<file path="config.mk">
export PLATFORM = asap7
export DESIGN_NAME = param_updown_counter
export DESIGN_NICKNAME = d
export VERILOG_FILES = /design/src/rtl/counter_pkg.sv /design/src/rtl/counter_prescaler.sv /design/src/rtl/param_updown_counter.sv
export SDC_FILE = /design/constraint.sdc
export NUM_CORES = 1
export LEC_CHECK = 0
export BUFFER_PORTS_ARGS = -buffer_cell BUFx2_ASAP7_75t_R
export CORE_AREA = 1 1 5.1 5.3
export CORNER = WC
export DETAILED_ROUTE_END_ITERATION = 8
export DIE_AREA = 0 0 6.1 6.3
export GPL_ROUTABILITY_DRIVEN = 0
export GPL_TIMING_DRIVEN = 0
export PLACE_DENSITY = 0.74
export SETUP_SLACK_MARGIN = 50.0
export SLEW_MARGIN = 20
export SYNTH_ARGS = -nofsm -noshare
export SYNTH_HDL_FRONTEND = slang
export SYNTH_SLANG_ARGS = --single-unit
</file>
<file path="constraint.sdc">
# times in ps, capacitances in fF
create_clock -name clk -period 650 [get_ports clk]
set_clock_uncertainty 20 [all_clocks]
set_input_delay 0 -clock clk [delete_from_list [all_inputs] [get_ports clk]]
set_output_delay 0 -clock clk [all_outputs]
set_load 2 [all_outputs]
</file>
<file path="src/rtl/counter_pkg.sv">
// rtl/counter_pkg.sv - shared constants and helpers for the parametrised counter
package counter_pkg;

  localparam int CNT_WRAP = 0;
  localparam int CNT_SAT  = 1;

  // Number of bits needed to hold values 0..value-1; 0 for value <= 1.
  function automatic int clog2(input int value);
    int r;
    r = 0;
    while ((1 << r) < value) r++;
    return r;
  endfunction

endpackage

</file>
<file path="src/rtl/counter_prescaler.sv">
// rtl/counter_prescaler.sv - enabled-cycle divider producing one tick per PRESCALE enabled cycles
module counter_prescaler
  import counter_pkg::*;
#(
  parameter int PRESCALE = 1
) (
  input  logic clk,
  input  logic reset,
  input  logic en,
  input  logic restart,
  output logic tick
);

  localparam int PW = (clog2(PRESCALE) < 1) ? 1 : clog2(PRESCALE);
  localparam logic [PW-1:0] LAST = PW'(PRESCALE - 1);

  logic [PW-1:0] cnt_q, cnt_d;

  if (PRESCALE < 1) begin : g_bad_prescale
    $error("counter_prescaler: PRESCALE must be >= 1");
  end

  // tick is raw; the owner decides whether a restart overrides it.
  always_comb begin
    cnt_d = cnt_q;
    tick  = en && (cnt_q == LAST);
    if (restart) begin
      cnt_d = '0;
    end else if (en) begin
      cnt_d = (cnt_q == LAST) ? '0 : cnt_q + 1'b1;
    end
  end

  always_ff @(posedge clk or posedge reset) begin
    if (reset) begin
      cnt_q <= '0;
    end else begin
      cnt_q <= cnt_d;
    end
  end

endmodule

</file>
<file path="src/rtl/param_updown_counter.sv">
// rtl/param_updown_counter.sv - modulo-N up/down counter with prescaler, clear/load and wrap/saturate
module param_updown_counter
  import counter_pkg::*;
#(
  parameter int WIDTH     = 5,
  parameter int MODULUS   = 32,
  parameter int SATURATE  = CNT_WRAP,
  parameter int PRESCALE  = 1,
  parameter int RESET_VAL = 0
) (
  input  logic             clk,
  input  logic             reset,
  input  logic             en,
  input  logic             up,
  input  logic             clear,
  input  logic             load,
  input  logic [WIDTH-1:0] load_val,
  output logic [WIDTH-1:0] q,
  output logic             tc,
  output logic             zero
);

  localparam logic [WIDTH-1:0] MAX_VAL = WIDTH'(MODULUS - 1);
  localparam logic [WIDTH-1:0] RST_VAL = WIDTH'(RESET_VAL);

  if (MODULUS < 2 || MODULUS > (2 ** WIDTH)) begin : g_bad_modulus
    $error("param_updown_counter: MODULUS must be in 2..2**WIDTH");
  end
  if (RESET_VAL < 0 || RESET_VAL >= MODULUS) begin : g_bad_reset_val
    $error("param_updown_counter: RESET_VAL must be < MODULUS");
  end

  logic [WIDTH-1:0] q_q, q_d;
  logic             tc_q, tc_d;
  logic             tick;
  logic             at_bound;

  counter_prescaler #(
    .PRESCALE (PRESCALE)
  ) u_prescaler (
    .clk     (clk),
    .reset   (reset),
    .en      (en),
    .restart (clear | load),
    .tick    (tick)
  );

  assign at_bound = up ? (q_q == MAX_VAL) : (q_q == '0);

  always_comb begin
    q_d  = q_q;
    tc_d = 1'b0;
    if (clear) begin
      q_d = RST_VAL;
    end else if (load) begin
      q_d = (load_val > MAX_VAL) ? MAX_VAL : load_val;
    end else if (tick) begin
      // tc flags any step attempted at the boundary, including a saturated hold.
      tc_d = at_bound;
      if (at_bound) begin
        if (SATURATE != CNT_SAT) q_d = up ? '0 : MAX_VAL;
      end else begin
        q_d = up ? q_q + 1'b1 : q_q - 1'b1;
      end
    end
  end

  always_ff @(posedge clk or posedge reset) begin
    if (reset) begin
      q_q  <= RST_VAL;
      tc_q <= 1'b0;
    end else begin
      q_q  <= q_d;
      tc_q <= tc_d;
    end
  end

  assign q    = q_q;
  assign tc   = tc_q;
  assign zero = (q_q == '0);

endmodule

</file>
# == Word-level counts from Yosys, hierarchy flattened ==
# Cells that the tools add are included.
# word_totals
reg_bits,7
output_inout_bits,7
word_cells,26
in_bits,11
# op_classes
add_sub_neg,3
mux,13
n_eq_ne,1
bitwise,2
reduce_logical,4
# op_table
cell,n
$mux 5,6
$mux 1,7
$add 5x1->5 const B,1
$eq 5x5->1 const B,1
$logic_not 5->1,1
$sub 5x1->5 const B,1
$reduce_bool 3->1,1
$reduce_bool 2->1,1
$add 1x1->1 const B,1
$logic_and 1x1->1,1
$not 1->1,1
$or 1x1->1,1

# == Logic depth before layout (Yosys ltp) ==
# Gate-level depths: netlist of run 1.
# logic_depth
word_depth,6
mapped_depth,5

# == Cells and area by module ==
# From an unflattened synthesis of run 1, not the netlist that was laid out.
# hier_totals
cells_unflattened,59
area_unflattened_um2,7.859
# by_module_without_submodules
mod,cells_each,seq_area_each_um2,instances,area_each_um2
param_updown_counter,58,2.274,1,7.786
counter_prescaler,1,0.000,1,0.073

# == Least setup slack after synthesis of run 1 ==
# No wires, ideal clock.
# synth_path
path_kind,reg-to-reg
startpoint,"reg q_q[0], in the netlist q[0]"
endpoint,"reg q_q[3], in the netlist q[3]"
n_path_buf,0
arrival_ps,390.5
setup_slack_ps,205.5
path_stages_with_launch,6
cell_sequence,DFFASRHQNx1 FAx1 FAx1 XOR2x2 AND5x1 OR3x1
# synth_via
elab_chain_cells,6
# synth_rtl
element,line_no,rtl
start: declaration,param_updown_counter.sv:33,"logic [WIDTH-1:0] q_q, q_d;"
start signal: assignment,param_updown_counter.sv:73,q_q <= q_d;
"$sub 5x1->5, or another cell as far along",param_updown_counter.sv:63,q_d = up ? q_q + 1'b1 : q_q - 1'b1;
$mux 5 / $mux 1 (equally long branches),"param_updown_counter.sv:63, param_updown_counter.sv:48",
$mux 5 (*),param_updown_counter.sv:60,if (at_bound) begin
$mux 5 (*),param_updown_counter.sv:57,end else if (tick) begin
$mux 5 (*),param_updown_counter.sv:55,end else if (load) begin
$mux 5 (*),param_updown_counter.sv:53,if (clear) begin
# Every way passes the cells marked *; elsewhere a longest branch is shown, timed or not. The select of a mux whose other input is x is not followed.
# A chain may end at the register's enable or synchronous reset.

# == Worst setup path in the final report of run 1 ==
# layout_path
startpoint,"reg q_q[0], in the netlist q[0]"
endpoint,"reg q_q[2], in the netlist q[2]"
# Same word-level chain as after synthesis.

==> results by group, run 1 <==
STA
  – Slew headroom: 0.589
  – Fin. max-slew vios: 0
  – Period Utilization, post-route: 0.751
  – Minimum clock period: 488 ps
  – Final TNS setup: 0 ps
  – Unrepaired setup endpoints after global routing: no
  – Final Hold Viols: 0
  – Setup violations, final: 0
  – FMAX: 2050 MHz
  – Actual slew at the worst max-slew pin: 132 ps

Pwr
  – Leakage: 109 nW
  – Power consumption: 0.0000253 W
  – Sw power: 0.00000869 W
  – Pwr dens: 2350 mW/mm²
  – Clock power frac: 0.256
  – Peak supply drop: 0.698 mV
  – Cell Int Power: 0.0000165 W
  – Sw frac: 0.344
  – Combinational Power Share: 0.436
  – Sequential Power Share: 0.308

Finish
  – Final nets: 104
  – Most frequent cells in the layout: 27 x BUFx2, 10 x INVx1, 6 x AND2x2, 6 x DFFASRHQNx1, 6 x TIEHIx1
  – FF+latch area: 2.27 µm²
  – N_diodes: 0
  – Multi-input gate area: 4.42 µm²
  – Fill count: 91
  – Most common cell after layout, fill and taps aside: BUFx2
  – Finished Core Util: 0.656
  – Share of cells above drive strength 1: 0.517
  – Fin area: 10.8 µm²
  – Area growth syn-to-layout: 39.8%

Synth
  – Fraction of the yosys area taken by sequential cells: 0.295
  – Flops & latches, synth: 6
  – Post-Syn Instances: 57
  – Warnings from Yosys: 1
  – Mapped Area: 7.70 µm²
  – Synth cell types: 26
  – Average size of a mapped cell: 0.135 µm²

Die
  – DIE AREA: 38.4 µm²
  – Starting Density: 0.469
  – Die W: 6.10 µm
  – Die H: 6.30 µm
  – Core box area: 16.4 µm²
  – Core Rows: 15
  – Ports: 18

Flow run
  – Max_cap viols: 0

Detailed routing
  – Detail Route Antenna Nets: 0
  – Wirelength per Cell: 1.17 µm
  – Total Wirelength: 139 µm
  – DRC: 0
  – Routed vias/inst: 5.09
  – Via count: 606
  – Drt initial violations: 2
  – First-pass detailed-route iteration total: 2

Global routing
  – Largest net degree at the start of global routing: 11
  – Global-route wire length before repair: 228 µm
  – Tot GR Track Use: 0.0467
  – Total grt overflow: 0
  – Vias in the first global route: 600

Clocking
  – CTS tree: done
  – H-tree depth: 1
  – Clock sinks: 6
  – CTS Buffer Depth: 2
  – Post-CTS Repair Setup Buffers: 0
  – Num CTS Buffers: 3
  – Worst-Skew Late Latency: 51 ps
  – Clock root cell: BUFx2
  – Worst-path clk slew: 18 ps

Placement
  – Port Buffers: 15
  – Final HPWL DP: 112 µm
  – Placed inst area: 9.89 µm²

Hold path
  – Hold Crit Class: primary input to flop

Critical path
  – Worst Setup Start Kind: flop
  – Slowest Stage Delay on Critical Path: 124 ps
  – Crit end category: flop
  – Crit-path cells: FAx1, FAx1, NAND2x1, OA211x2, OA21x2, BUFx2
  – Crit-path most repeated cell: FAx1
  – Slowest-stage cell, CP: DFFASRHQNx1
  – Crit path arrival time: 491 ps
  – Worst-path fanout max: 4
  – Kind of critical path: flop to flop
  – Crit path required time: 653 ps

Outcome
  – Outcome: finished clean
power by group through the flow:
stage | Clock [W] | Combinational [W] | Sequential, W
2_1_floorplan | 0 | 0.00000796 | 0.00000767
3_3_place_gp | 0 | 0.0000102 | 0.00000788
3_5_place_dp | 0 | 0.0000102 | 0.00000789
4_1_cts | 0.00000651 | 0.0000110 | 0.00000778
5_1_grt | 0.00000696 | 0.0000115 | 0.00000784
6_report | 0.00000647 | 0.0000110 | 0.00000777
state kept, by name (all words and copies together) (netlist names):
signal and cells:
tc 1, q 5
stage by stage:
step	hold WS, ps	instances	worst slack (ps)
2_1_floorplan	-29.0	62	205
3_3_place_gp	1.28	107	184
3_5_place_dp	2.68	107	181
4_1_cts	0.167	118	167
5_1_grt	2.17	119	146
6_report	1.58	119	162
layer usage:
metal / GRT usage / routed length, µm
M2: 0.0882 / 50
M3: 0.0846 / 62
M4: 0.0195 / 14
M5: 0.0392 / 12
M6: 0 / 0
M7: 0 / 0
cells in the mapped netlist:
| library cell | instances | area, µm² |
|---|---|---|
| FAx1 | 2 | 0.408 |
| NAND2x1 | 1 | 0.0875 |
| NOR2x1 | 5 | 0.437 |
| AND3x1 | 2 | 0.175 |
| AND2x4 | 1 | 0.146 |
| OA21x2 | 2 | 0.204 |
| AOI21x1 | 1 | 0.117 |
| BUFx12f | 1 | 0.262 |
| AO22x1 | 1 | 0.131 |
| AND4x2 | 1 | 0.117 |
| AO211x2 | 1 | 0.233 |
| OR3x1 | 4 | 0.350 |
| XNOR2x2 | 1 | 0.160 |
| OA211x2 | 2 | 0.233 |
| AND5x1 | 2 | 0.233 |
| AO32x1 | 1 | 0.117 |
| BUFx6f | 1 | 0.146 |
| DFFASRHQNx1 | 6 | 2.27 |
| AOI221x1 | 1 | 0.204 |
| XOR2x2 | 1 | 0.160 |
| AND5x2 | 1 | 0.292 |
| TIEHIx1 | 1 | 0.0437 |
| BUFx5 | 1 | 0.117 |
| AO21x1 | 1 | 0.0875 |
| AND2x2 | 6 | 0.525 |
| INVx1 | 10 | 0.437 |
worst max-delay path, delay by kind of cell, from the launching register on:
family / cells / cell delay, ps
compound gates: 2 / 72
buf+inv: 1 / 25
fa+ha+maj: 2 / 188
simple gates: 1 / 31
flops: 1 / 124
cell families after synthesis:
| logic type | synth area share |
|---|---|
| simple gates | 0.307 |
| buf+inv | 0.125 |
| compound gates | 0.172 |
| flops | 0.295 |
| xor+xnor | 0.0417 |
| fa+ha+maj | 0.0530 |
| other cells | 0.00568 |
area by class of cell:
cell class,count,area share
clock buffers,3,0.0203
well taps,30,0.0813
flip-flops and latches,6,0.211
repair buffers,24,0.163
plain buffers,3,0.0488
tie cells,6,0.0244
inverters,10,0.0407
multi-input cells,37,0.411
worst paths after layout:
kind	start	to	slack, ps	cells past startpoint
max	q[0]$_DFFE_PP0P_	q[2]$_DFFE_PP0P_	162	6
min	clear	q[0]$_DFFE_PP0P_	2	3
max reg2reg	q[0]$_DFFE_PP0P_	q[2]$_DFFE_PP0P_	162	6
min reg2reg	q[4]$_DFFE_PP0P_	q[4]$_DFFE_PP0P_	142	3
max in group asynchronous	reset	q[2]$_DFFE_PP0P_	580	5
min in group asynchronous	reset	tc$_DFF_PP0_	12	5
repair_timing:
item | CTS | global route
resized for setup | 0 | 0
endpoints found under the hold margin | 10 | 1
hold buffers | 8 | 1
No activity file was read; power rests on OpenSTA's default activity.
==> run 2, diff against run 1 <==
- CORE_AREA: 1 1 5.1 5.3 -> not set
- CORE_UTILIZATION: not set -> 45
- DIE_AREA: 0 0 6.1 6.3 -> not set
- clock period: 650 -> 442 ps (I/O delays scaled with it)
==> run 2 against run 1 <==
  * Clock power grew 47%
  * Total power up 52%
  * Flip-flop and latch count unchanged
  * Critical endpoint is now q[3]$_DFFE_PP0P_
  * Global-route usage rose by 0.86 points
  * First-iteration DRC count grew to 4.0 times the previous value
  * Die area fell by 2.0%
  * Routed wire length rose by 11%
  * Core utilization up 1.3 points
  * Fmax rose by 17%
  * Cell area rose by 3.4%
  * Combinational power is 61% higher
==> results by group, run 2 (same netlist as run 1, synthesis figures left out) <==
Detailed routing
  – Wirelength per Cell: 1.26 µm
  – Routed vias/inst: 5.16
  – First-pass detailed-route iteration total: 2
  – DRC: 0
  – Drt initial violations: 8
  – Total Wirelength: 154 µm
  – Via count: 629
  – Detail Route Antenna Nets: 0

Pwr
  – Leakage: 117 nW
  – Peak supply drop: 1.12 mV
  – Pwr dens: 3450 mW/mm²
  – Power consumption: 0.0000383 W

Placement
  – Port Buffers: 15
  – Inst Count DP: 107
  – Final HPWL DP: 119 µm

Finish
  – Final nets: 107
  – Fill count: 94
  – Most common cell after layout, fill and taps aside: BUFx2
  – N_diodes: 0
  – Area growth syn-to-layout: 44.5%
  – Share of cells above drive strength 1: 0.543
  – Most frequent cells in the layout: 29 x BUFx2, 10 x INVx1, 6 x DFFASRHQNx1, 6 x TIEHIx1
  – Non-filler instance count after layout: 122
  – Finished Core Util: 0.669
  – Max reg flops: 5

Critical path
  – Crit path required time: 444 ps
  – Crit end category: flop
  – Crit path arrival time: 419 ps
  – Kind of critical path: flop to flop
  – Worst Setup Start Kind: flop
  – Worst-path fanout max: 2

Outcome
  – Outcome: finished clean

STA
  – Minimum clock period: 417 ps
  – FMAX: 2400 MHz
  – Final Hold Viols: 0
  – Setup violations, final: 0
  – Actual slew at the worst max-slew pin: 104 ps
  – Hold WS: 1.82 ps
  – Period Utilization, post-route: 0.944
  – Fin. max-slew vios: 0
  – Unrepaired setup endpoints after global routing: yes
  – Slew headroom: 0.676

Die
  – Die W: 6.14 µm
  – Core box area: 16.6 µm²
  – Core Rows: 15
  – Ports: 18
  – DIE AREA: 37.7 µm²
  – Die H: 6.14 µm
  – Starting Density: 0.463

Clocking
  – CTS tree: done
  – H-tree depth: 1
  – Worst-path clk slew: 18 ps
  – Clock root cell: BUFx2
  – Clock sinks: 6
  – Num CTS Buffers: 3
  – Worst-Skew Late Latency: 52 ps
  – CTS Buffer Depth: 2

Global routing
  – Vias in the first global route: 627
  – Global-route wire length before repair: 251 µm
  – Total grt overflow: 0
  – Largest net degree at the start of global routing: 11
  – Tot GR Track Use: 0.0553

Flow run
  – Max_cap viols: 0

Hold path
  – Hold Crit Class: primary input to flop
## run 2: cell count changes in the layout (fill, tap and decap cells not counted)
cell | before | now
BUFx2 | 27 | 29
AND2x2 | 6 | 5
AND2x4 | 1 | 2
AO22x1 | 1 | 0
AO22x2 | 0 | 1
BUFx6f | 1 | 2
## run 2: worst paths after layout
kind	startpoint	end	slack [ps]	cells past startpoint
max in group asynchronous	reset	tc$_DFF_PP0_	372	5
min	load_val[1]	q[1]$_DFFE_PP0P_	2	3
max reg2reg	q[0]$_DFFE_PP0P_	q[3]$_DFFE_PP0P_	25	5
min reg2reg	q[4]$_DFFE_PP0P_	q[4]$_DFFE_PP0P_	145	3
max	q[0]$_DFFE_PP0P_	q[3]$_DFFE_PP0P_	25	5
min in group asynchronous	reset	q[4]$_DFFE_PP0P_	12	5
## run 2: worst max-delay path, cell delays in order, from the launching register on
cell and delay, ps:
DFFASRHQNx1 108, FAx1 67, FAx1 45, XOR2x2 61
AND5x1 61, OR3x1 25
## run 2: power breakdown
| part | internal, W | leakage (nW) | switching, W |
|---|---|---|---|
| clock | 0.00000534 | 2.83 | 0.00000418 |
| sequential | 0.00000974 | 12.4 | 0.00000140 |
| combinational | 0.0000100 | 102 | 0.00000756 |
## run 2: what timing repair did
item                                   in CTS  in global routing
hold buffers                                8                  0
setup endpoints to repair                   4                  4
pin swaps                                   4                  3
endpoints found under the hold margin      10                  0
resized for setup                           0                  4
setup buffers                               3                  1
## run 2: final cells by class
type | count | area (µm²) | area share
inverters | 10 | 0.437 | 0.0393
clock buffers | 3 | 0.219 | 0.0197
multi-input cells | 37 | 4.49 | 0.404
flip-flops and latches | 6 | 2.27 | 0.204
well taps | 30 | 0.875 | 0.0786
plain buffers | 3 | 0.525 | 0.0472
repair buffers | 27 | 2.04 | 0.183
tie cells | 6 | 0.262 | 0.0236
## run 2: per-stage QoR
step                setup slack (ps)  TNS, ps  cell area (µm²)
detailed placement             -19.0    -41.1             9.89
CTS                             18.1        0             10.9
finish                          24.8        0             11.1
global placement               -14.6    -24.2             9.89
floorplan                       7.54        0             7.92
global route                    11.6        0             11.1
## run 2: layer usage
| layer | vias to the layer above | wire length [µm] | GRT usage |
|---|---|---|---|
| M7 | - | 0 | 0 |
| M6 | 0 | 0 | 0 |
| M5 | 0 | 6 | 0.0340 |
| M4 | 9 | 13 | 0.0177 |
| M3 | 36 | 77 | 0.111 |
| M2 | 332 | 57 | 0.110 |
| M1 | 252 | - | - |
==> run 3, diff against run 2 <==
- MAX_ROUTING_LAYER: not set -> M5
==> run 3 against run 2 <==
  * Via count down 1.3%
  * Die area unchanged
  * Sequential power about the same
  * Register-to-register slack about the same
  * First-iteration DRC count unchanged
  * Core utilization unchanged
  * Clock power about the same
  * Critical endpoint unchanged
  * Largest power group unchanged
  * Highest routed layer unchanged
==> results by group, run 3 (same netlist as run 1, synthesis figures left out) <==
Outcome
  – Outcome: finished clean

Die
  – Die H: 6.14 µm
  – Core Rows: 15
  – Die W: 6.14 µm
  – Core box area: 16.6 µm²
  – Starting Density: 0.463
  – DIE AREA: 37.7 µm²
  – Ports: 18

Clocking
  – CTS tree: done
  – CTS Buffer Depth: 2
  – Worst-Skew Late Latency: 52 ps
  – Num CTS Buffers: 3
  – Clock sinks: 6
  – H-tree depth: 1
  – Clock root cell: BUFx2
  – Worst-path clk slew: 18 ps

Placement
  – Pre-CTS WS: -19.0 ps
  – Inst Count DP: 107
  – Port Buffers: 15
  – Final HPWL DP: 119 µm

Hold path
  – Hold_sp: load_val[1]
  – Cell depth of the worst hold path: 3
  – Hold Crit Class: primary input to flop
  – Worst hold endpoint: q[1]$_DFFE_PP0P_

Critical path
  – Setup crit start: q[0]$_DFFE_PP0P_
  – Crit path arrival time: 419 ps
  – Worst Setup Start Kind: flop
  – Worst r2r dst: q[3]$_DFFE_PP0P_
  – Crit end category: flop
  – Minimum setup slack among reg-to-reg paths: 24 ps
  – Kind of critical path: flop to flop
  – Crit path required time: 444 ps
  – Worst-path fanout max: 2
  – R2R Path Start: q[0]$_DFFE_PP0P_
  – Worst Reg-to-Reg Cells: 5

Finish
  – Most common cell after layout, fill and taps aside: BUFx2
  – Final nets: 107
  – Max reg flops: 5
  – Share of cells above drive strength 1: 0.543
  – Non-filler instance count after layout: 122
  – Most frequent cells in the layout: 29 x BUFx2, 10 x INVx1, 6 x DFFASRHQNx1, 6 x TIEHIx1
  – Area growth syn-to-layout: 44.5%
  – N_diodes: 0

Detailed routing
  – Routed vias/inst: 5.09
  – M3 Routed Length: 76 µm
  – M4 WL: 12 µm
  – Top Metal Used: M5
  – First-pass detailed-route iteration total: 2
  – Drt initial violations: 8
  – Via count: 621
  – Wl on M2: 57 µm
  – Total Wirelength: 154 µm
  – DRC: 0
  – Wirelength per Cell: 1.26 µm
  – Detail Route Antenna Nets: 0

Global routing
  – Total grt overflow: 0
  – Global-route wire length before repair: 251 µm
  – Tot GR Track Use: 0.0722
  – Largest net degree at the start of global routing: 11
  – Vias in the first global route: 627

STA
  – Minimum clock period: 418 ps
  – Final Hold Viols: 0
  – Fin. max-slew vios: 0
  – FMAX: 2400 MHz
  – Period Utilization, post-route: 0.945
  – Final setup margin: 24.5 ps
  – Final TNS setup: 0 ps
  – Actual slew at the worst max-slew pin: 104 ps
  – Setup violations, final: 0
  – Slew headroom: 0.676
  – Unrepaired setup endpoints after global routing: yes

Pwr
  – Pwr dens: 3440 mW/mm²
  – Power consumption: 0.0000383 W
  – Leakage: 117 nW
  – Peak supply drop: 1.12 mV

Flow run
  – Max_cap viols: 0
-- run 3: layout make-up --
cell class | count | area [µm²]
well taps | 30 | 0.875
tie cells | 6 | 0.262
clock buffers | 3 | 0.219
multi-input cells | 37 | 4.49
fillers | 94 | 5.50
repair buffers | 27 | 2.04
inverters | 10 | 0.437
plain buffers | 3 | 0.525
flip-flops and latches | 6 | 2.27
-- run 3: where the power goes --
group	internal (W)	switching, W	total [W]
Combinational	0.0000100	0.00000754	0.0000177
Clock	0.00000534	0.00000418	0.00000953
Sequential	0.00000974	0.00000139	0.0000111
Total	0.0000251	0.0000131	0.0000383
-- run 3: what timing repair did --
item	CTS	global route
resized for setup	0	4
pin swaps	4	3
hold buffers	8	0
endpoints found under the hold margin	10	0
setup buffers	3	1
endpoints found under the setup margin	4	4
-- run 3: per-layer routing --
metal	global-route usage	vias to the layer above
M1	-	252
M2	0.114	323
M3	0.110	37
M4	0.0130	9
M5	0.0352	0
M6	-	0
M7	-	-
-- run 3: per-stage QoR --
stage / cell area, µm² / hold WS, ps / util
floorplan: 7.92 / -29.0 / -
global placement: 9.89 / 1.25 / 0.595
detailed placement: 9.89 / 2.33 / 0.595
CTS: 10.9 / 1.32 / 0.656
global route: 11.1 / 0.298 / 0.669
finish: 11.1 / 1.72 / 0.669
-- run 3: worst max path at each step --
stage                            end  slack [ps]  depth (start not counted)
global placement    q[3]$_DFFE_PP0P_         -15                          5
floorplan           q[3]$_DFFE_PP0P_           8                          5
CTS                 q[3]$_DFFE_PP0P_          18                          5
global route        q[3]$_DFFE_PP0P_          12                          5
detailed placement  q[3]$_DFFE_PP0P_         -19                          5
finish              q[3]$_DFFE_PP0P_          24                          5
-- run 3: critical path, stage by stage, from the launching register on --
cell         delay, ps
DFFASRHQNx1        108
FAx1                67
FAx1                45
XOR2x2              61
AND5x1              61
OR3x1               25
